<file path="config.mk">
export PLATFORM = ihp-sg13g2
export DESIGN_NAME = jtpopeye_cen_rst
export DESIGN_NICKNAME = d
export VERILOG_FILES = /design/src/rtl/jtpopeye_clk_pkg.sv /design/src/rtl/jtpopeye_frac_cen.sv /design/src/rtl/jtpopeye_cen_rst.sv
export SDC_FILE = /design/constraint.sdc
export NUM_CORES = 1
export LEC_CHECK = 0
export BUFFER_PORTS_ARGS = -buffer_cell sg13g2_buf_4
export CAP_MARGIN = 40
export CORE_UTILIZATION = 50
export DETAILED_ROUTE_END_ITERATION = 10
export GPL_ROUTABILITY_DRIVEN = 0
export PLACE_DENSITY = 0.65
export SYNTH_ARGS = -nofsm -noshare
export SYNTH_HDL_FRONTEND = slang
export SYNTH_SLANG_ARGS = --single-unit
</file>
<file path="constraint.sdc">
create_clock -name clk -period 1.8 [get_ports clk]
set_clock_uncertainty 0.05 [all_clocks]
set_input_delay 0.18 -clock clk [delete_from_list [all_inputs] [get_ports clk]]
set_output_delay 0.18 -clock clk [all_outputs]
set_load 0.02 [all_outputs]
</file>
<file path="src/rtl/jtpopeye_clk_pkg.sv">
// Shared types and defaults for the Popeye clock-enable / reset block.
//   state_t   : sequencer states (WAIT_LOCK -> HOLD -> RUN)
//   *_DEF     : default enable ratios and timing constants for a 40 MHz clock
//   acc_w()   : accumulator width for a fractional divider of denominator den
package jtpopeye_clk_pkg;

  typedef enum logic [1:0] {
    WAIT_LOCK = 2'd0,
    HOLD      = 2'd1,
    RUN       = 2'd2
  } state_t;

  localparam int CPU_NUM_DEF     = 1;
  localparam int CPU_DEN_DEF     = 10;
  localparam int PXL_NUM_DEF     = 63;
  localparam int PXL_DEN_DEF     = 250;
  localparam int SND_NUM_DEF     = 3;
  localparam int SND_DEN_DEF     = 80;
  localparam int HOLD_CYCLES_DEF = 4000;
  localparam int LOCK_FILT_DEF   = 16;

  // One extra bit so acc+NUM (< 2*DEN) never overflows.
  function automatic int acc_w(input int den);
    return $clog2(den) + 1;
  endfunction

endpackage

</file>
<file path="src/rtl/jtpopeye_frac_cen.sv">
// Fractional clock enable: NUM pulses every DEN clocks, one clk wide.
//   clk : clock
//   rst : synchronous active-high reset
//   en  : run the accumulator; low holds it (and cen) at zero
//   cen : registered enable pulse
module jtpopeye_frac_cen
  import jtpopeye_clk_pkg::*;
#(
  parameter int NUM = 1,
  parameter int DEN = 10
) (
  input  logic clk,
  input  logic rst,
  input  logic en,
  output logic cen
);

  localparam int W = acc_w(DEN);

  if (NUM <= 0 || NUM > DEN) begin : g_bad_ratio
    $error("jtpopeye_frac_cen: NUM must satisfy 0 < NUM <= DEN");
  end

  logic [W-1:0] acc;
  logic [W-1:0] sum;

  assign sum = acc + W'(NUM);

  always_ff @(posedge clk) begin
    if (rst || !en) begin
      acc <= '0;
      cen <= 1'b0;
    end else if (sum >= W'(DEN)) begin
      acc <= sum - W'(DEN);
      cen <= 1'b1;
    end else begin
      acc <= sum;
      cen <= 1'b0;
    end
  end

endmodule

</file>
<file path="src/rtl/jtpopeye_cen_rst.sv">
// Game reset and clock-enable generator sitting between the PLL and the core.
// Waits for a filtered PLL lock, holds the core in reset for HOLD_CYCLES
// (SDRAM power-up) while the enables already run, then releases reset.
// Any loss of lock drops straight back to WAIT_LOCK.
//   clk        : 40 MHz game clock
//   rst        : synchronous active-high board reset
//   pll_locked : PLL lock flag, asynchronous to clk
//   cen_stall  : (JTPOPEYE_CEN_STALL_EN only) suppress cen_cpu while in RUN
//   rst_game   : registered active-high reset to the game core
//   cen_cpu    : CPU enable   (CPU_NUM/CPU_DEN)
//   cen_pxl    : pixel enable (PXL_NUM/PXL_DEN)
//   cen_snd    : sound enable (SND_NUM/SND_DEN)
//   running    : high while in RUN
// Optional feature macro: JTPOPEYE_CEN_STALL_EN
module jtpopeye_cen_rst
  import jtpopeye_clk_pkg::*;
#(
  parameter int CPU_NUM     = CPU_NUM_DEF,
  parameter int CPU_DEN     = CPU_DEN_DEF,
  parameter int PXL_NUM     = PXL_NUM_DEF,
  parameter int PXL_DEN     = PXL_DEN_DEF,
  parameter int SND_NUM     = SND_NUM_DEF,
  parameter int SND_DEN     = SND_DEN_DEF,
  parameter int HOLD_CYCLES = HOLD_CYCLES_DEF,
  parameter int LOCK_FILT   = LOCK_FILT_DEF
) (
  input  logic clk,
  input  logic rst,
  input  logic pll_locked,
`ifdef JTPOPEYE_CEN_STALL_EN
  input  logic cen_stall,
`endif
  output logic rst_game,
  output logic cen_cpu,
  output logic cen_pxl,
  output logic cen_snd,
  output logic running
);

  localparam int FW = $clog2(LOCK_FILT + 1);
  localparam int HW = $clog2(HOLD_CYCLES + 1);

  logic [1:0]    lock_sync;
  logic          lock_s;
  logic [FW-1:0] filt_cnt;
  logic          lock_ok;
  state_t        st;
  logic [HW-1:0] hold_cnt;
  logic          cen_en;
  logic          cpu_raw;

  // Two-flop synchroniser, then a saturating run-length filter.
  assign lock_s = lock_sync[1];

  always_ff @(posedge clk) begin
    if (rst) begin
      lock_sync <= '0;
      filt_cnt  <= '0;
    end else begin
      lock_sync <= {lock_sync[0], pll_locked};
      if (!lock_s)
        filt_cnt <= '0;
      else if (filt_cnt != FW'(LOCK_FILT))
        filt_cnt <= filt_cnt + 1'b1;
    end
  end

  // Gated by lock_s so a low sample kills lock_ok immediately.
  assign lock_ok = lock_s && (filt_cnt == FW'(LOCK_FILT));

  always_ff @(posedge clk) begin
    if (rst) begin
      st       <= WAIT_LOCK;
      hold_cnt <= '0;
      rst_game <= 1'b1;
      running  <= 1'b0;
    end else begin
      case (st)
        WAIT_LOCK: begin
          if (lock_ok) begin
            st       <= HOLD;
            hold_cnt <= '0;
          end
        end
        HOLD: begin
          if (!lock_ok) begin
            st <= WAIT_LOCK;
          end else if (hold_cnt == HW'(HOLD_CYCLES - 1)) begin
            st       <= RUN;
            rst_game <= 1'b0;
            running  <= 1'b1;
          end else begin
            hold_cnt <= hold_cnt + 1'b1;
          end
        end
        RUN: begin
          if (!lock_ok) begin
            st       <= WAIT_LOCK;
            rst_game <= 1'b1;
            running  <= 1'b0;
          end
        end
        default: begin
          st       <= WAIT_LOCK;
          rst_game <= 1'b1;
          running  <= 1'b0;
        end
      endcase
    end
  end

  // Including lock_ok means the enables stop on the same edge the FSM
  // falls back to WAIT_LOCK, instead of one clk later.
  assign cen_en = (st != WAIT_LOCK) && lock_ok;

  jtpopeye_frac_cen #(.NUM(CPU_NUM), .DEN(CPU_DEN)) u_cpu (
    .clk(clk), .rst(rst), .en(cen_en), .cen(cpu_raw)
  );

  jtpopeye_frac_cen #(.NUM(PXL_NUM), .DEN(PXL_DEN)) u_pxl (
    .clk(clk), .rst(rst), .en(cen_en), .cen(cen_pxl)
  );

  jtpopeye_frac_cen #(.NUM(SND_NUM), .DEN(SND_DEN)) u_snd (
    .clk(clk), .rst(rst), .en(cen_en), .cen(cen_snd)
  );

`ifdef JTPOPEYE_CEN_STALL_EN
  // One-deep memory of a CPU pulse swallowed by the stall; several
  // swallowed pulses collapse into the single catch-up pulse.
  logic cpu_pend;

  always_ff @(posedge clk) begin
    if (rst || !running)
      cpu_pend <= 1'b0;
    else if (cen_stall) begin
      if (cpu_raw) cpu_pend <= 1'b1;
    end else
      cpu_pend <= 1'b0;
  end

  assign cen_cpu = (running && cen_stall) ? 1'b0 : (cpu_raw | cpu_pend);
`else
  assign cen_cpu = cpu_raw;
`endif

endmodule

</file>
### Word level (Yosys, flattened, before mapping)

Cells that the tools add are included.

| word-level totals | value |
|---|---|
| bits in registers | 48 |
| input port bits | 3 |
| logic and storage cells | 70 |

| operators by class | value |
|---|---|
| $add $sub $neg | 8 |
| order comparisons | 3 |
| eq/ne operators | 11 |
| muxes and demuxes | 23 |
| bitwise gates (word level) | 2 |
| reductions and logical operators | 11 |

Operators with widths:

| cell | count |
|---|---|
| 12-bit 2-to-1 mux | 3 |
| 12-bit one-hot mux with 2 select lines | 1 |
| 12-bit by 1-bit adder with 12-bit output, second input constant | 1 |
| 12-bit == test, second input constant | 1 |
| 5-bit by 1-bit adder with 5-bit output, second input constant | 2 |
| 2-bit != test, second input constant | 5 |
| 9-bit by 6-bit adder with 9-bit output, second input constant | 1 |
| 9-bit by 8-bit >= comparator with 1-bit output, second input constant | 1 |
| 1-bit 2-to-1 mux | 9 |
| 9-bit 2-to-1 mux | 1 |
| 9-bit by 8-bit subtractor with 9-bit output, second input constant | 1 |
| 8-bit by 2-bit adder with 8-bit output, second input constant | 1 |
| 8-bit by 7-bit >= comparator with 1-bit output, second input constant | 1 |
| 2-bit 2-to-1 mux | 4 |
| 8-bit 2-to-1 mux | 1 |
| 4-bit AND reduction | 2 |
| 8-bit by 7-bit subtractor with 8-bit output, second input constant | 1 |
| 1-bit one-hot mux with 3 select lines | 2 |
| 2-bit one-hot mux with 3 select lines | 1 |
| 5-bit == test, second input constant | 1 |
| 5-bit by 4-bit >= comparator with 1-bit output, second input constant | 1 |
| 5-bit 2-to-1 mux | 1 |
| 5-bit != test, second input constant | 1 |
| 5-bit by 4-bit subtractor with 5-bit output, second input constant | 1 |
| 11 further kinds | 14 |

### Depth between registers and ports, before layout

Gate-level depths: netlist of the first run.

| depth | value |
|---|---|
| depth after elaboration | 5 |
| depth in mapped cells | 6 |
| depth with buffers taken out | 5 |

### Modules after synthesis

From an unflattened synthesis of the first run, not the netlist that was laid out.

| unflattened totals | value |
|---|---|
| cells, all modules | 306 |
| area total of the unflattened synthesis | 4987.7 sq um |

Modules (own cells, without submodules):

| module | times used | cells each | area each (sq um) | seq. area each (sq um) |
|---|---|---|---|---|
| jtpopeye_cen_rst | 1 | 131 | 2161.0 | 1126.7 |
| jtpopeye_frac_cen (u_pxl) | 1 | 73 | 1175.7 | 489.9 |
| jtpopeye_frac_cen (u_snd) | 1 | 58 | 918.1 | 440.9 |
| jtpopeye_frac_cen (u_cpu) | 1 | 44 | 732.9 | 293.9 |

### Worst setup path after synthesis of the first run

Ideal clock, no wire load.

| timing | value |
|---|---|
| path kind | register -> register |
| from | reg u_pxl.acc[1] |
| to | reg u_pxl.acc[4] |
| setup time | 122 ps |
| arrival time | 1063 ps |
| required time | 1628 ps |
| slack | 565 ps |
| cell stages (with the launch flop) | 7 |
| path buffers | 1 |
| period minus slack after synthesis | 1235 ps |
| path through | dfrbpq_1 > buf_8 > a21o_1 > a221oi_1 > nor2_2 > mux2_1 > mux2_1 |

| between the ends | value |
|---|---|
| word-level cells in the longest chain between the ends | 3 |
| elaborated cells on any way between the ends | 4 |

RTL lines:

| element | line | RTL |
|---|---|---|
| start, declared | jtpopeye_frac_cen.sv:24 | `logic [W-1:0] acc;` |
| start signal, assigned | jtpopeye_frac_cen.sv:34 | `acc <= sum - W'(DEN);` |
| start signal, assigned | jtpopeye_frac_cen.sv:37 | `acc <= sum;` |
| 9-bit by 6-bit adder with 9-bit output * | jtpopeye_frac_cen.sv:27 | `assign sum = acc + W'(NUM);` |
| 9-bit by 8-bit subtractor with 9-bit output / 9-bit by 8-bit >= comparator with 1-bit output (equally long branches) | jtpopeye_frac_cen.sv:34, jtpopeye_frac_cen.sv:33 |  |
| 9-bit 2-to-1 mux * | jtpopeye_frac_cen.sv:33 | `end else if (sum >= W'(DEN)) begin` |

Every way passes the cells marked *; elsewhere a longest branch is shown, timed or not.
A chain may end at the register's enable or synchronous reset.

### Worst setup path in the final report of the first run

| timing | value |
|---|---|
| from | reg filt_cnt[0] |
| to | reg hold_cnt[4] |

| between the ends | value |
|---|---|
| word-level cells in the longest chain between the ends | 4 |
| elaborated cells on any way between the ends | 5 |

RTL lines:

| element | line | RTL |
|---|---|---|
| start, declared | jtpopeye_cen_rst.sv:45 | `logic [FW-1:0] filt_cnt;` |
| start signal, assigned | jtpopeye_cen_rst.sv:64 | `filt_cnt <= filt_cnt + 1'b1;` |
| 5-bit == test * | jtpopeye_cen_rst.sv:69 | `assign lock_ok = lock_s && (filt_cnt == FW'(LOCK_FILT));` |
| 1-bit logical AND * | jtpopeye_cen_rst.sv:69 |  |
| 2-bit != test (no line) | -- |  |
| 4-bit AND reduction (no line) * | -- |  |
| end signal, assigned | jtpopeye_cen_rst.sv:93 | `hold_cnt <= hold_cnt + 1'b1;` |
| end, declared | jtpopeye_cen_rst.sv:48 | `logic [HW-1:0] hold_cnt;` |

Marks and branches as above.

==> impl_summary.log, run 1 <==
INFO  metric global_route.overflow_total = 0
INFO  metric maxClockFrequency = 0.665 GHz
INFO  metric dr_total_vias = 2354
INFO  metric antennaDiodeCount = 0
INFO  metric synth_sequential_area_ratio = 46.2%
INFO  metric cts-hold-fix-buffers = 0
INFO  metric die_w = 136 um
INFO  metric cap_viol_max_count = 0
INFO  metric drt_iter0_drc = about 170
INFO  metric critPathKind = reg -> reg
INFO  metric total_core_area = 9860 um2
INFO  metric area.sequential = 2350 um2
INFO  metric delay_of_the_slowest_cell_on_the_worst_path = 0.27 ns
INFO  metric holdCritPathClass = in -> reg
INFO  metric dieArea = 18500 um2
INFO  metric setup.worst_path.start = filt_cnt[0]$_SDFFE_PP0P_
INFO  metric cts_made_buffers = 9
INFO  metric postRouteWirelength = between 7 and 8 mm
INFO  metric timing.final.crit_share = 83.5%
INFO  metric netlist-cell-type-count = 33
INFO  metric finalNetCount = 398
INFO  metric fin_setup_tns = 0 ns
INFO  metric io_pins = 8
INFO  metric synth_top_area_share = a little under half
INFO  metric drt-vias-per-instance = 5.99
INFO  metric final_max_slew_viol_count = 0
INFO  metric area_of_combinational_cells_with_multiple_inputs = 2450 um2
INFO  metric initial_antenna_violation_count = 0
INFO  metric cts-root-buf = sg13g2_buf_4
INFO  metric crit_path_top_delay_cell = sg13g2_o21ai_1
INFO  metric ys_warn_count = 1
INFO  metric detail-route-antenna-nets = 0
INFO  metric crit_path_frequent_cell = sg13g2_o21ai_1
INFO  metric worst-r2r-setup-slack = 0.30 ns
INFO  metric floorplan.initialDensity = 51.6%
INFO  metric placement.setup.worst_slack = ~0.33 ns
INFO  metric leakagePower = 284 nW
INFO  metric drt_pre_antenna_iters = 4
INFO  metric setup.worst_path.start_class = register
INFO  metric critical_path_required = 1.85 ns
INFO  metric power.clock.fraction = 21.6%
INFO  metric seq_power_share = 77.0%
INFO  metric dr_wl_metal3 = 3.10 mm
INFO  metric p_sw_share = 12.8%
INFO  metric synth-seq-cells = 48
INFO  metric worst_setup_hold_path_clk_slew = 0.04 ns
INFO  metric period_minus_slack = 1.50 ns
INFO  metric detailroute.wirelength.metal4 = 131 um
INFO  metric groute.usage.overall = 5.82%
INFO  metric final_critical_path_setup_slack = 0.297 ns
INFO  metric r2r_cells = 6
INFO  metric wl_metal2 = 4.03 mm
INFO  metric clk_latency = 0.22 ns
INFO  metric grt_first_pass_wirelength = ~12 mm
INFO  metric status = finished, final reports clean
INFO  metric timing.critical_path.to = hold_cnt[4]$_SDFFE_PP0P_
INFO  metric syn2layout_area_growth = 10.6%
INFO  metric num-fill-cells = 550
INFO  metric drive_gt1_share = 5.34%
INFO  metric avgSynthCellArea = 15.5 um2
INFO  metric final-hold-violation-count = 0
INFO  metric clock_sink_count = 48
INFO  metric setup_violations = 0
INFO  metric power_density = roughly 330 nW/um2
INFO  metric rr_endpoint = hold_cnt[4]$_SDFFE_PP0P_
INFO  metric die_height = 136 um
INFO  metric cell_count_after_synthesis = 328
INFO  metric floorplan.rows = 26
INFO  metric port_buffers = 7
INFO  metric grt_pass1_vias = roughly 2300
INFO  metric fin_total_pwr = between 1.5 and 2 mW
INFO  metric critical_path.max_fanout = 8
INFO  metric clock_tree.htree_level_count = 3
INFO  metric relSlewSlack = a little over four fifths
INFO  metric rsz0062_at_grt = no
INFO  metric ctsResizeCount = 0
INFO  metric arrival = about 1.6 ns
INFO  metric drv_fanout = 0
INFO  metric synth_cell_area = slightly above 5000 um2
INFO  metric cts_max_path_buffers = 2
INFO  metric grt_start_max_net_pins = 9
INFO  metric place.detailed.hpwl = 5.39 mm
INFO  metric r2r_start = filt_cnt[0]$_SDFFE_PP0P_
INFO  metric timing_worst_slew_pin_value = 0.416 ns
INFO  metric post-cts-setup-buffers = 0
INFO  metric vdd_drop_max = 0.00307 V
INFO  metric yosys-top-cells-area = sg13g2_dfrbpq_1, sg13g2_nor2_1, sg13g2_o21ai_1, sg13g2_a21oi_1, sg13g2_nor3_1
INFO  metric total_switching_power = 0.239 mW
INFO  metric floorplan.tapcells = 0
INFO  metric cp-end-kind = register
INFO  metric detail_route.wl_per_cell = 18.5 um
INFO  metric power.internal = 1.63 mW
INFO  metric ordered_list_of_cells_on_the_worst_path = or3_1 > nor4_1 > o21ai_1 > buf_1 > o21ai_1 > a21oi_1
INFO  metric tritoncts = built
INFO  metric post-route-drc-count = 0
INFO  metric hold_path_cells = 2
INFO  metric comb_power_share = 1.3%
INFO  metric netlist.top_cell.by_area = sg13g2_dfrbpq_1
==> layout by cell type (no fill, tap or decap), types with 7 or more instances in the layout <==
| cell type | instances |
|---|---|
| sg13g2_a21o_1 | 7 |
| sg13g2_a21oi_1 | 25 |
| sg13g2_a221oi_1 | 7 |
| sg13g2_a22oi_1 | 7 |
| sg13g2_and2_1 | 7 |
| sg13g2_and3_1 | 9 |
| sg13g2_buf_1 | 21 |
| sg13g2_buf_4 | 16 |
| sg13g2_dfrbpq_1 | 48 |
| sg13g2_inv_1 | 16 |
| sg13g2_mux2_1 | 7 |
| sg13g2_nand2_1 | 14 |
| sg13g2_nand2b_1 | 8 |
| sg13g2_nand3_1 | 10 |
| sg13g2_nand4_1 | 8 |
| sg13g2_nor2_1 | 39 |
| sg13g2_nor2b_1 | 8 |
| sg13g2_nor3_1 | 21 |
| sg13g2_nor4_1 | 8 |
| sg13g2_o21ai_1 | 30 |
| sg13g2_tiehi | 48 |
==> metal layers <==
layer	track usage, %	part of all wire (%)
Metal5	0	0
Metal4	0	1.8
Metal3	8.84	43
Metal2	15.2	56
==> layout make-up <==
type,count,area share (%)
Timing Repair Buffer,28,4.52
Inverter,16,1.55
Multi-Input combinational cell,244,43.6
Sequential cell,48,41.8
Clock buffer,9,2.32
Tie cell,48,6.20
==> synth_stat cells <==
cell / n
sg13g2_or4_1: 1
sg13g2_and4_1: 3
sg13g2_nor4_1: 8
sg13g2_or4_2: 2
sg13g2_a22oi_1: 7
sg13g2_and3_1: 9
sg13g2_buf_8: 3
sg13g2_xor2_1: 4
sg13g2_buf_1: 15
sg13g2_o21ai_1: 30
sg13g2_or2_1: 2
sg13g2_inv_1: 16
sg13g2_a21oi_2: 1
sg13g2_and2_1: 7
sg13g2_a21oi_1: 25
sg13g2_nor2b_1: 8
sg13g2_xnor2_1: 6
sg13g2_nand3b_1: 2
sg13g2_nand2_1: 14
sg13g2_dfrbpq_1: 48
sg13g2_buf_2: 1
sg13g2_tiehi: 1
sg13g2_nor2_1: 39
sg13g2_nor3_1: 21
sg13g2_or3_1: 6
sg13g2_nand3_1: 10
sg13g2_nor2_2: 1
sg13g2_mux2_1: 7
sg13g2_a221oi_1: 7
sg13g2_nand2b_1: 8
sg13g2_a21o_1: 7
sg13g2_nand4_1: 8
sg13g2_or3_2: 1
==> per-stage QoR <==
step | instance area, um2 | util, % | instances | hold WS, ns
2_1_floorplan | 5430 | - | 375 | 0.196
3_3_place_gp | 5490 | 55.7 | 384 | 0.189
3_5_place_dp | 5490 | 55.7 | 384 | 0.191
4_1_cts | 5620 | 57.0 | 393 | 0.0428
5_1_grt | 5620 | 57.0 | 393 | 0.0302
6_report | 5620 | 57.0 | 393 | 0.0576
==> critical path, delay by kind of cell (launching register included) <==
kind	cells	cell delay (ns)
compound gates	3	0.46
simple gates	2	0.46
flops	1	0.22
buf+inv	1	0.20
==> sequential cells by signal, summed over array words and instances (netlist names), 2 cells and up <==
name and flops:
st 2, hold_cnt 12, lock_sync 2, u_pxl.acc 9, u_snd.acc 8, filt_cnt 5
u_cpu.acc 5
==> power by group through the flow <==
stage               Clock (mW)  Combinational [mW]  Sequential [mW]
global placement             0              0.0237             1.46
floorplan                    0              0.0183             1.46
finish                   0.403              0.0252             1.44
detailed placement           0              0.0239             1.46
CTS                      0.427              0.0240             1.44
global route             0.472              0.0294             1.43
==> cell families (layout without fill, tap and decap cells) <==
| kind of cell | after synthesis | count (layout) | synth area share, % |
|---|---|---|---|
| AOI/OAI and AO/OA | 77 | 77 | 15.3 |
| and+or+nand+nor | 150 | 150 | 27.5 |
| buffers and inverters | 35 | 53 | 5.42 |
| xor gates and xnor gates | 10 | 10 | 2.85 |
| muxes | 7 | 7 | 2.50 |
| other | 1 | 48 | 0.143 |
| DFF | 48 | 48 | 46.2 |
==> worst min path at each step <==
stage,from,endpoint,slack [ns]
floorplan,lock_sync[0]$_SDFF_PP0_,lock_sync[1]$_SDFF_PP0_,0.20
global placement,u_cpu.acc[0]$_SDFF_PP0_,u_cpu.acc[0]$_SDFF_PP0_,0.19
detailed placement,u_cpu.acc[0]$_SDFF_PP0_,u_cpu.acc[0]$_SDFF_PP0_,0.19
CTS,pll_locked,lock_sync[0]$_SDFF_PP0_,0.04
global route,pll_locked,lock_sync[0]$_SDFF_PP0_,0.03
finish,pll_locked,lock_sync[0]$_SDFF_PP0_,0.06
Power figures use the tool's default switching activity.
==> inputs of run 2 (changes only) <==
- PLACE_DENSITY: 0.65 -> 0.68
- clock period: 1.8 -> 1.3 ns (I/O delays scaled with it)
==> impl_summary.log, run 2 (same netlist as run 1, synthesis figures left out) <==
INFO  metric status = finished, final reports clean (unchanged)
INFO  metric final-hold-violation-count = 0 (unchanged)
INFO  metric worst-r2r-setup-slack = 0.06 ns (was 0.30 ns)
INFO  metric initial_antenna_violation_count = 0 (unchanged)
INFO  metric die_w = 136 um (unchanged)
INFO  metric timing_worst_slew_pin_value = 0.310 ns (was 0.416 ns)
INFO  metric rsz0062_at_grt = yes (was no)
INFO  metric drt-vias-per-instance = 5.75 (was 5.99)
INFO  metric groute.usage.overall = 5.81% (was 5.82%)
INFO  metric antennaDiodeCount = 0 (unchanged)
INFO  metric power_density = 443 nW/um2 (was 332 nW/um2)
INFO  metric final_cells = 416 (was 393)
INFO  metric critPathKind = reg -> reg (unchanged)
INFO  metric clock_sink_count = 48 (unchanged)
INFO  metric detail_route.wl_per_cell = 17.9 um (was 18.5 um)
INFO  metric die_height = 136 um (unchanged)
INFO  metric place.detailed.instances = 398 (was 384)
INFO  metric floorplan.initialDensity = 51.6% (unchanged)
INFO  metric drv_fanout = 0 (unchanged)
INFO  metric critical_path_required = 1.35 ns (was 1.85 ns)
INFO  metric clock_tree.htree_level_count = 3 (unchanged)
INFO  metric dieArea = 18500 um2 (unchanged)
INFO  metric final_max_slew_viol_count = 0 (unchanged)
INFO  metric largest_register_ff_count = 12 (unchanged)
INFO  metric comb_power_share = 1.5% (was 1.3%)
INFO  metric floorplan.tapcells = 0 (unchanged)
INFO  metric arrival = 1.29 ns (was 1.55 ns)
INFO  metric vdd_drop_max = 0.00563 V (was 0.00307 V)
INFO  metric setup_violations = 0 (unchanged)
INFO  metric r2r_cells = 6 (unchanged)
INFO  metric period_minus_slack = 1.24 ns (was 1.50 ns)
INFO  metric timing.final.crit_share = 95.2% (was 83.5%)
INFO  metric whs_endpoint = lock_sync[1]$_SDFF_PP0_ (was lock_sync[0]$_SDFF_PP0_)
INFO  metric layout_top_registers = hold_cnt: 12 flops, u_pxl.acc: 9 flops, u_snd.acc: 8 flops (unchanged)
INFO  metric drt_pre_antenna_iters = 4 (unchanged)
INFO  metric place.detailed.hpwl = 5.65 mm (was 5.39 mm)
INFO  metric power.clock.fraction = 21.6% (about the same)
INFO  metric setup.worst_path.start_class = register (unchanged)
INFO  metric total_core_area = 9860 um2 (unchanged)
INFO  metric dr_wl_metal3 = 3.21 mm (was 3.10 mm)
INFO  metric cts-root-buf = sg13g2_buf_4 (unchanged)
INFO  metric dr_total_vias = 2391 (was 2354)
INFO  metric detailroute.wirelength.metal4 = 179 um (was 131 um)
INFO  metric finalNetCount = 421 (was 398)
INFO  metric leakagePower = 269 nW (was 284 nW)
INFO  metric rr_endpoint = u_pxl.acc[5]$_SDFF_PP0_ (was hold_cnt[4]$_SDFFE_PP0P_)
INFO  metric grt_pass1_vias = 2345 (was 2267)
INFO  metric drt_iter0_drc = 118 (was 169)
INFO  metric global_route.overflow_total = 0 (unchanged)
INFO  metric worst_setup_hold_path_clk_slew = 0.05 ns (was 0.04 ns)
INFO  metric hold_start = lock_sync[0]$_SDFF_PP0_ (was pll_locked)
INFO  metric critical_path.max_fanout = 8 (unchanged)
INFO  metric holdCritPathClass = reg -> reg (was in -> reg)
INFO  metric drive_gt1_share = 6.49% (was 5.34%)
INFO  metric cts_made_buffers = 9 (unchanged)
INFO  metric syn2layout_area_growth = 14.9% (was 10.6%)
INFO  metric grt_first_pass_wirelength = 12.4 mm (was 12.5 mm)
INFO  metric fin_total_pwr = 2.59 mW (was 1.87 mW)
INFO  metric total_switching_power = 0.333 mW (was 0.239 mW)
INFO  metric most_frequent_cells_in_the_layout = sg13g2_dfrbpq_1, sg13g2_tiehi, sg13g2_buf_1 (was sg13g2_dfrbpq_1, sg13g2_tiehi, sg13g2_nor2_1)
INFO  metric wl_metal2 = 4.06 mm (was 4.03 mm)
INFO  metric io_pins = 8 (unchanged)
INFO  metric cts_max_path_buffers = 2 (unchanged)
INFO  metric r2r_start = u_pxl.acc[3]$_SDFF_PP0_ (was filt_cnt[0]$_SDFFE_PP0P_)
INFO  metric relSlewSlack = 87.7% (was 83.4%)
INFO  metric post-route-drc-count = 0 (unchanged)
INFO  metric max_flop_register = hold_cnt (unchanged)
INFO  metric port_buffers = 7 (unchanged)
INFO  metric hold_path_cells = 1 (was 2)
INFO  metric detail-route-antenna-nets = 0 (unchanged)
INFO  metric power.internal = 2.26 mW (was 1.63 mW)
INFO  metric post-route-cell-area = 5840 um2 (was 5620 um2)
INFO  metric cp-end-kind = register (unchanged)
INFO  metric clk_latency = 0.23 ns (was 0.22 ns)
INFO  metric floorplan.rows = 26 (unchanged)
INFO  metric tritoncts = built (unchanged)
INFO  metric num-fill-cells = 549 (was 550)
INFO  metric seq_power_share = 76.8% (was 77.0%)
INFO  metric grt_start_max_net_pins = 9 (unchanged)
INFO  metric p_sw_share = 12.9% (was 12.8%)
INFO  metric postRouteWirelength = 7.45 mm (was 7.26 mm)
INFO  metric maxClockFrequency = 0.808 GHz (was 0.665 GHz)
INFO  metric detailed_place.area = 5600 um2 (was 5490 um2)
INFO  metric cap_viol_max_count = 0 (unchanged)
## run 2: cell types whose count changed in the layout (fill, tap and decap cells not counted), sizes merged
cell,change
dlygate4sd3,+2
buf,+21
## run 2: worst max-delay path by stage
stage	start	end	cells after the start
2_1_floorplan	u_pxl.acc[1]$_SDFF_PP0_	u_pxl.acc[4]$_SDFF_PP0_	6
6_report	u_pxl.acc[3]$_SDFF_PP0_	u_pxl.acc[5]$_SDFF_PP0_	6
3_5_place_dp	u_pxl.acc[3]$_SDFF_PP0_	u_pxl.acc[4]$_SDFF_PP0_	5
3_3_place_gp	u_pxl.acc[3]$_SDFF_PP0_	u_pxl.acc[4]$_SDFF_PP0_	5
4_1_cts	u_pxl.acc[5]$_SDFF_PP0_	u_pxl.acc[4]$_SDFF_PP0_	5
5_1_grt	u_pxl.acc[3]$_SDFF_PP0_	u_pxl.acc[5]$_SDFF_PP0_	6
## run 2: per-stage QoR
| step | util (%) | setup WS [ns] | setup TNS [ns] | hold WS [ns] |
|---|---|---|---|---|
| 4_1_cts | 58.4 | 0.0138 | 0 | 0.218 |
| 6_report | 59.3 | 0.0620 | 0 | 0.214 |
| 3_5_place_dp | 56.8 | 0.0227 | 0 | 0.200 |
| 3_3_place_gp | 56.8 | 0.0552 | 0 | 0.198 |
| 2_1_floorplan | - | 0.0649 | 0 | 0.170 |
| 5_1_grt | 59.3 | -0.00598 | -0.00668 | 0.243 |
## run 2: layer usage
metal | share of wire [%] | GRT usage [%]
Metal2 | 54 | 14.5
Metal3 | 43 | 9.31
Metal4 | 2.4 | 0
Metal5 | 0.094 | 0
## run 2: power by group through the flow
stage / sequential (mW) / clock, mW / combinational [mW]
final: 1.99 / 0.560 / 0.0400
after global routing: 1.99 / 0.633 / 0.0462
after CTS: 1.99 / 0.583 / 0.0376
after detailed placement: 2.02 / 0 / 0.0337
after global placement: 2.02 / 0 / 0.0339
after floorplan: 2.02 / 0 / 0.0253
## run 2: critical path: stages, from the launching register on
cell and delay, ns:
sg13g2_dfrbpq_1 0.27, sg13g2_and4_1 0.19, sg13g2_a221oi_1 0.08, sg13g2_buf_2 0.12, sg13g2_or4_2 0.21, sg13g2_a21o_1 0.13
sg13g2_a21oi_1 0.06
## run 2: repair_timing
action	4_1_cts	5_1_grt
setup buffers	0	7
resized for setup	0	4
endpoints found under the setup margin	0	15
endpoints found under the hold margin	2	0
hold buffers	2	0
## run 2: layout make-up
cell class	count	area [um2]	area share, %
tie cells	48	348	5.96
inverters	16	87.1	1.49
multi-input cells	244	2480	42.5
flip-flops and latches	48	2350	40.2
clock buffers	9	131	2.24
repair buffers	51	443	7.58
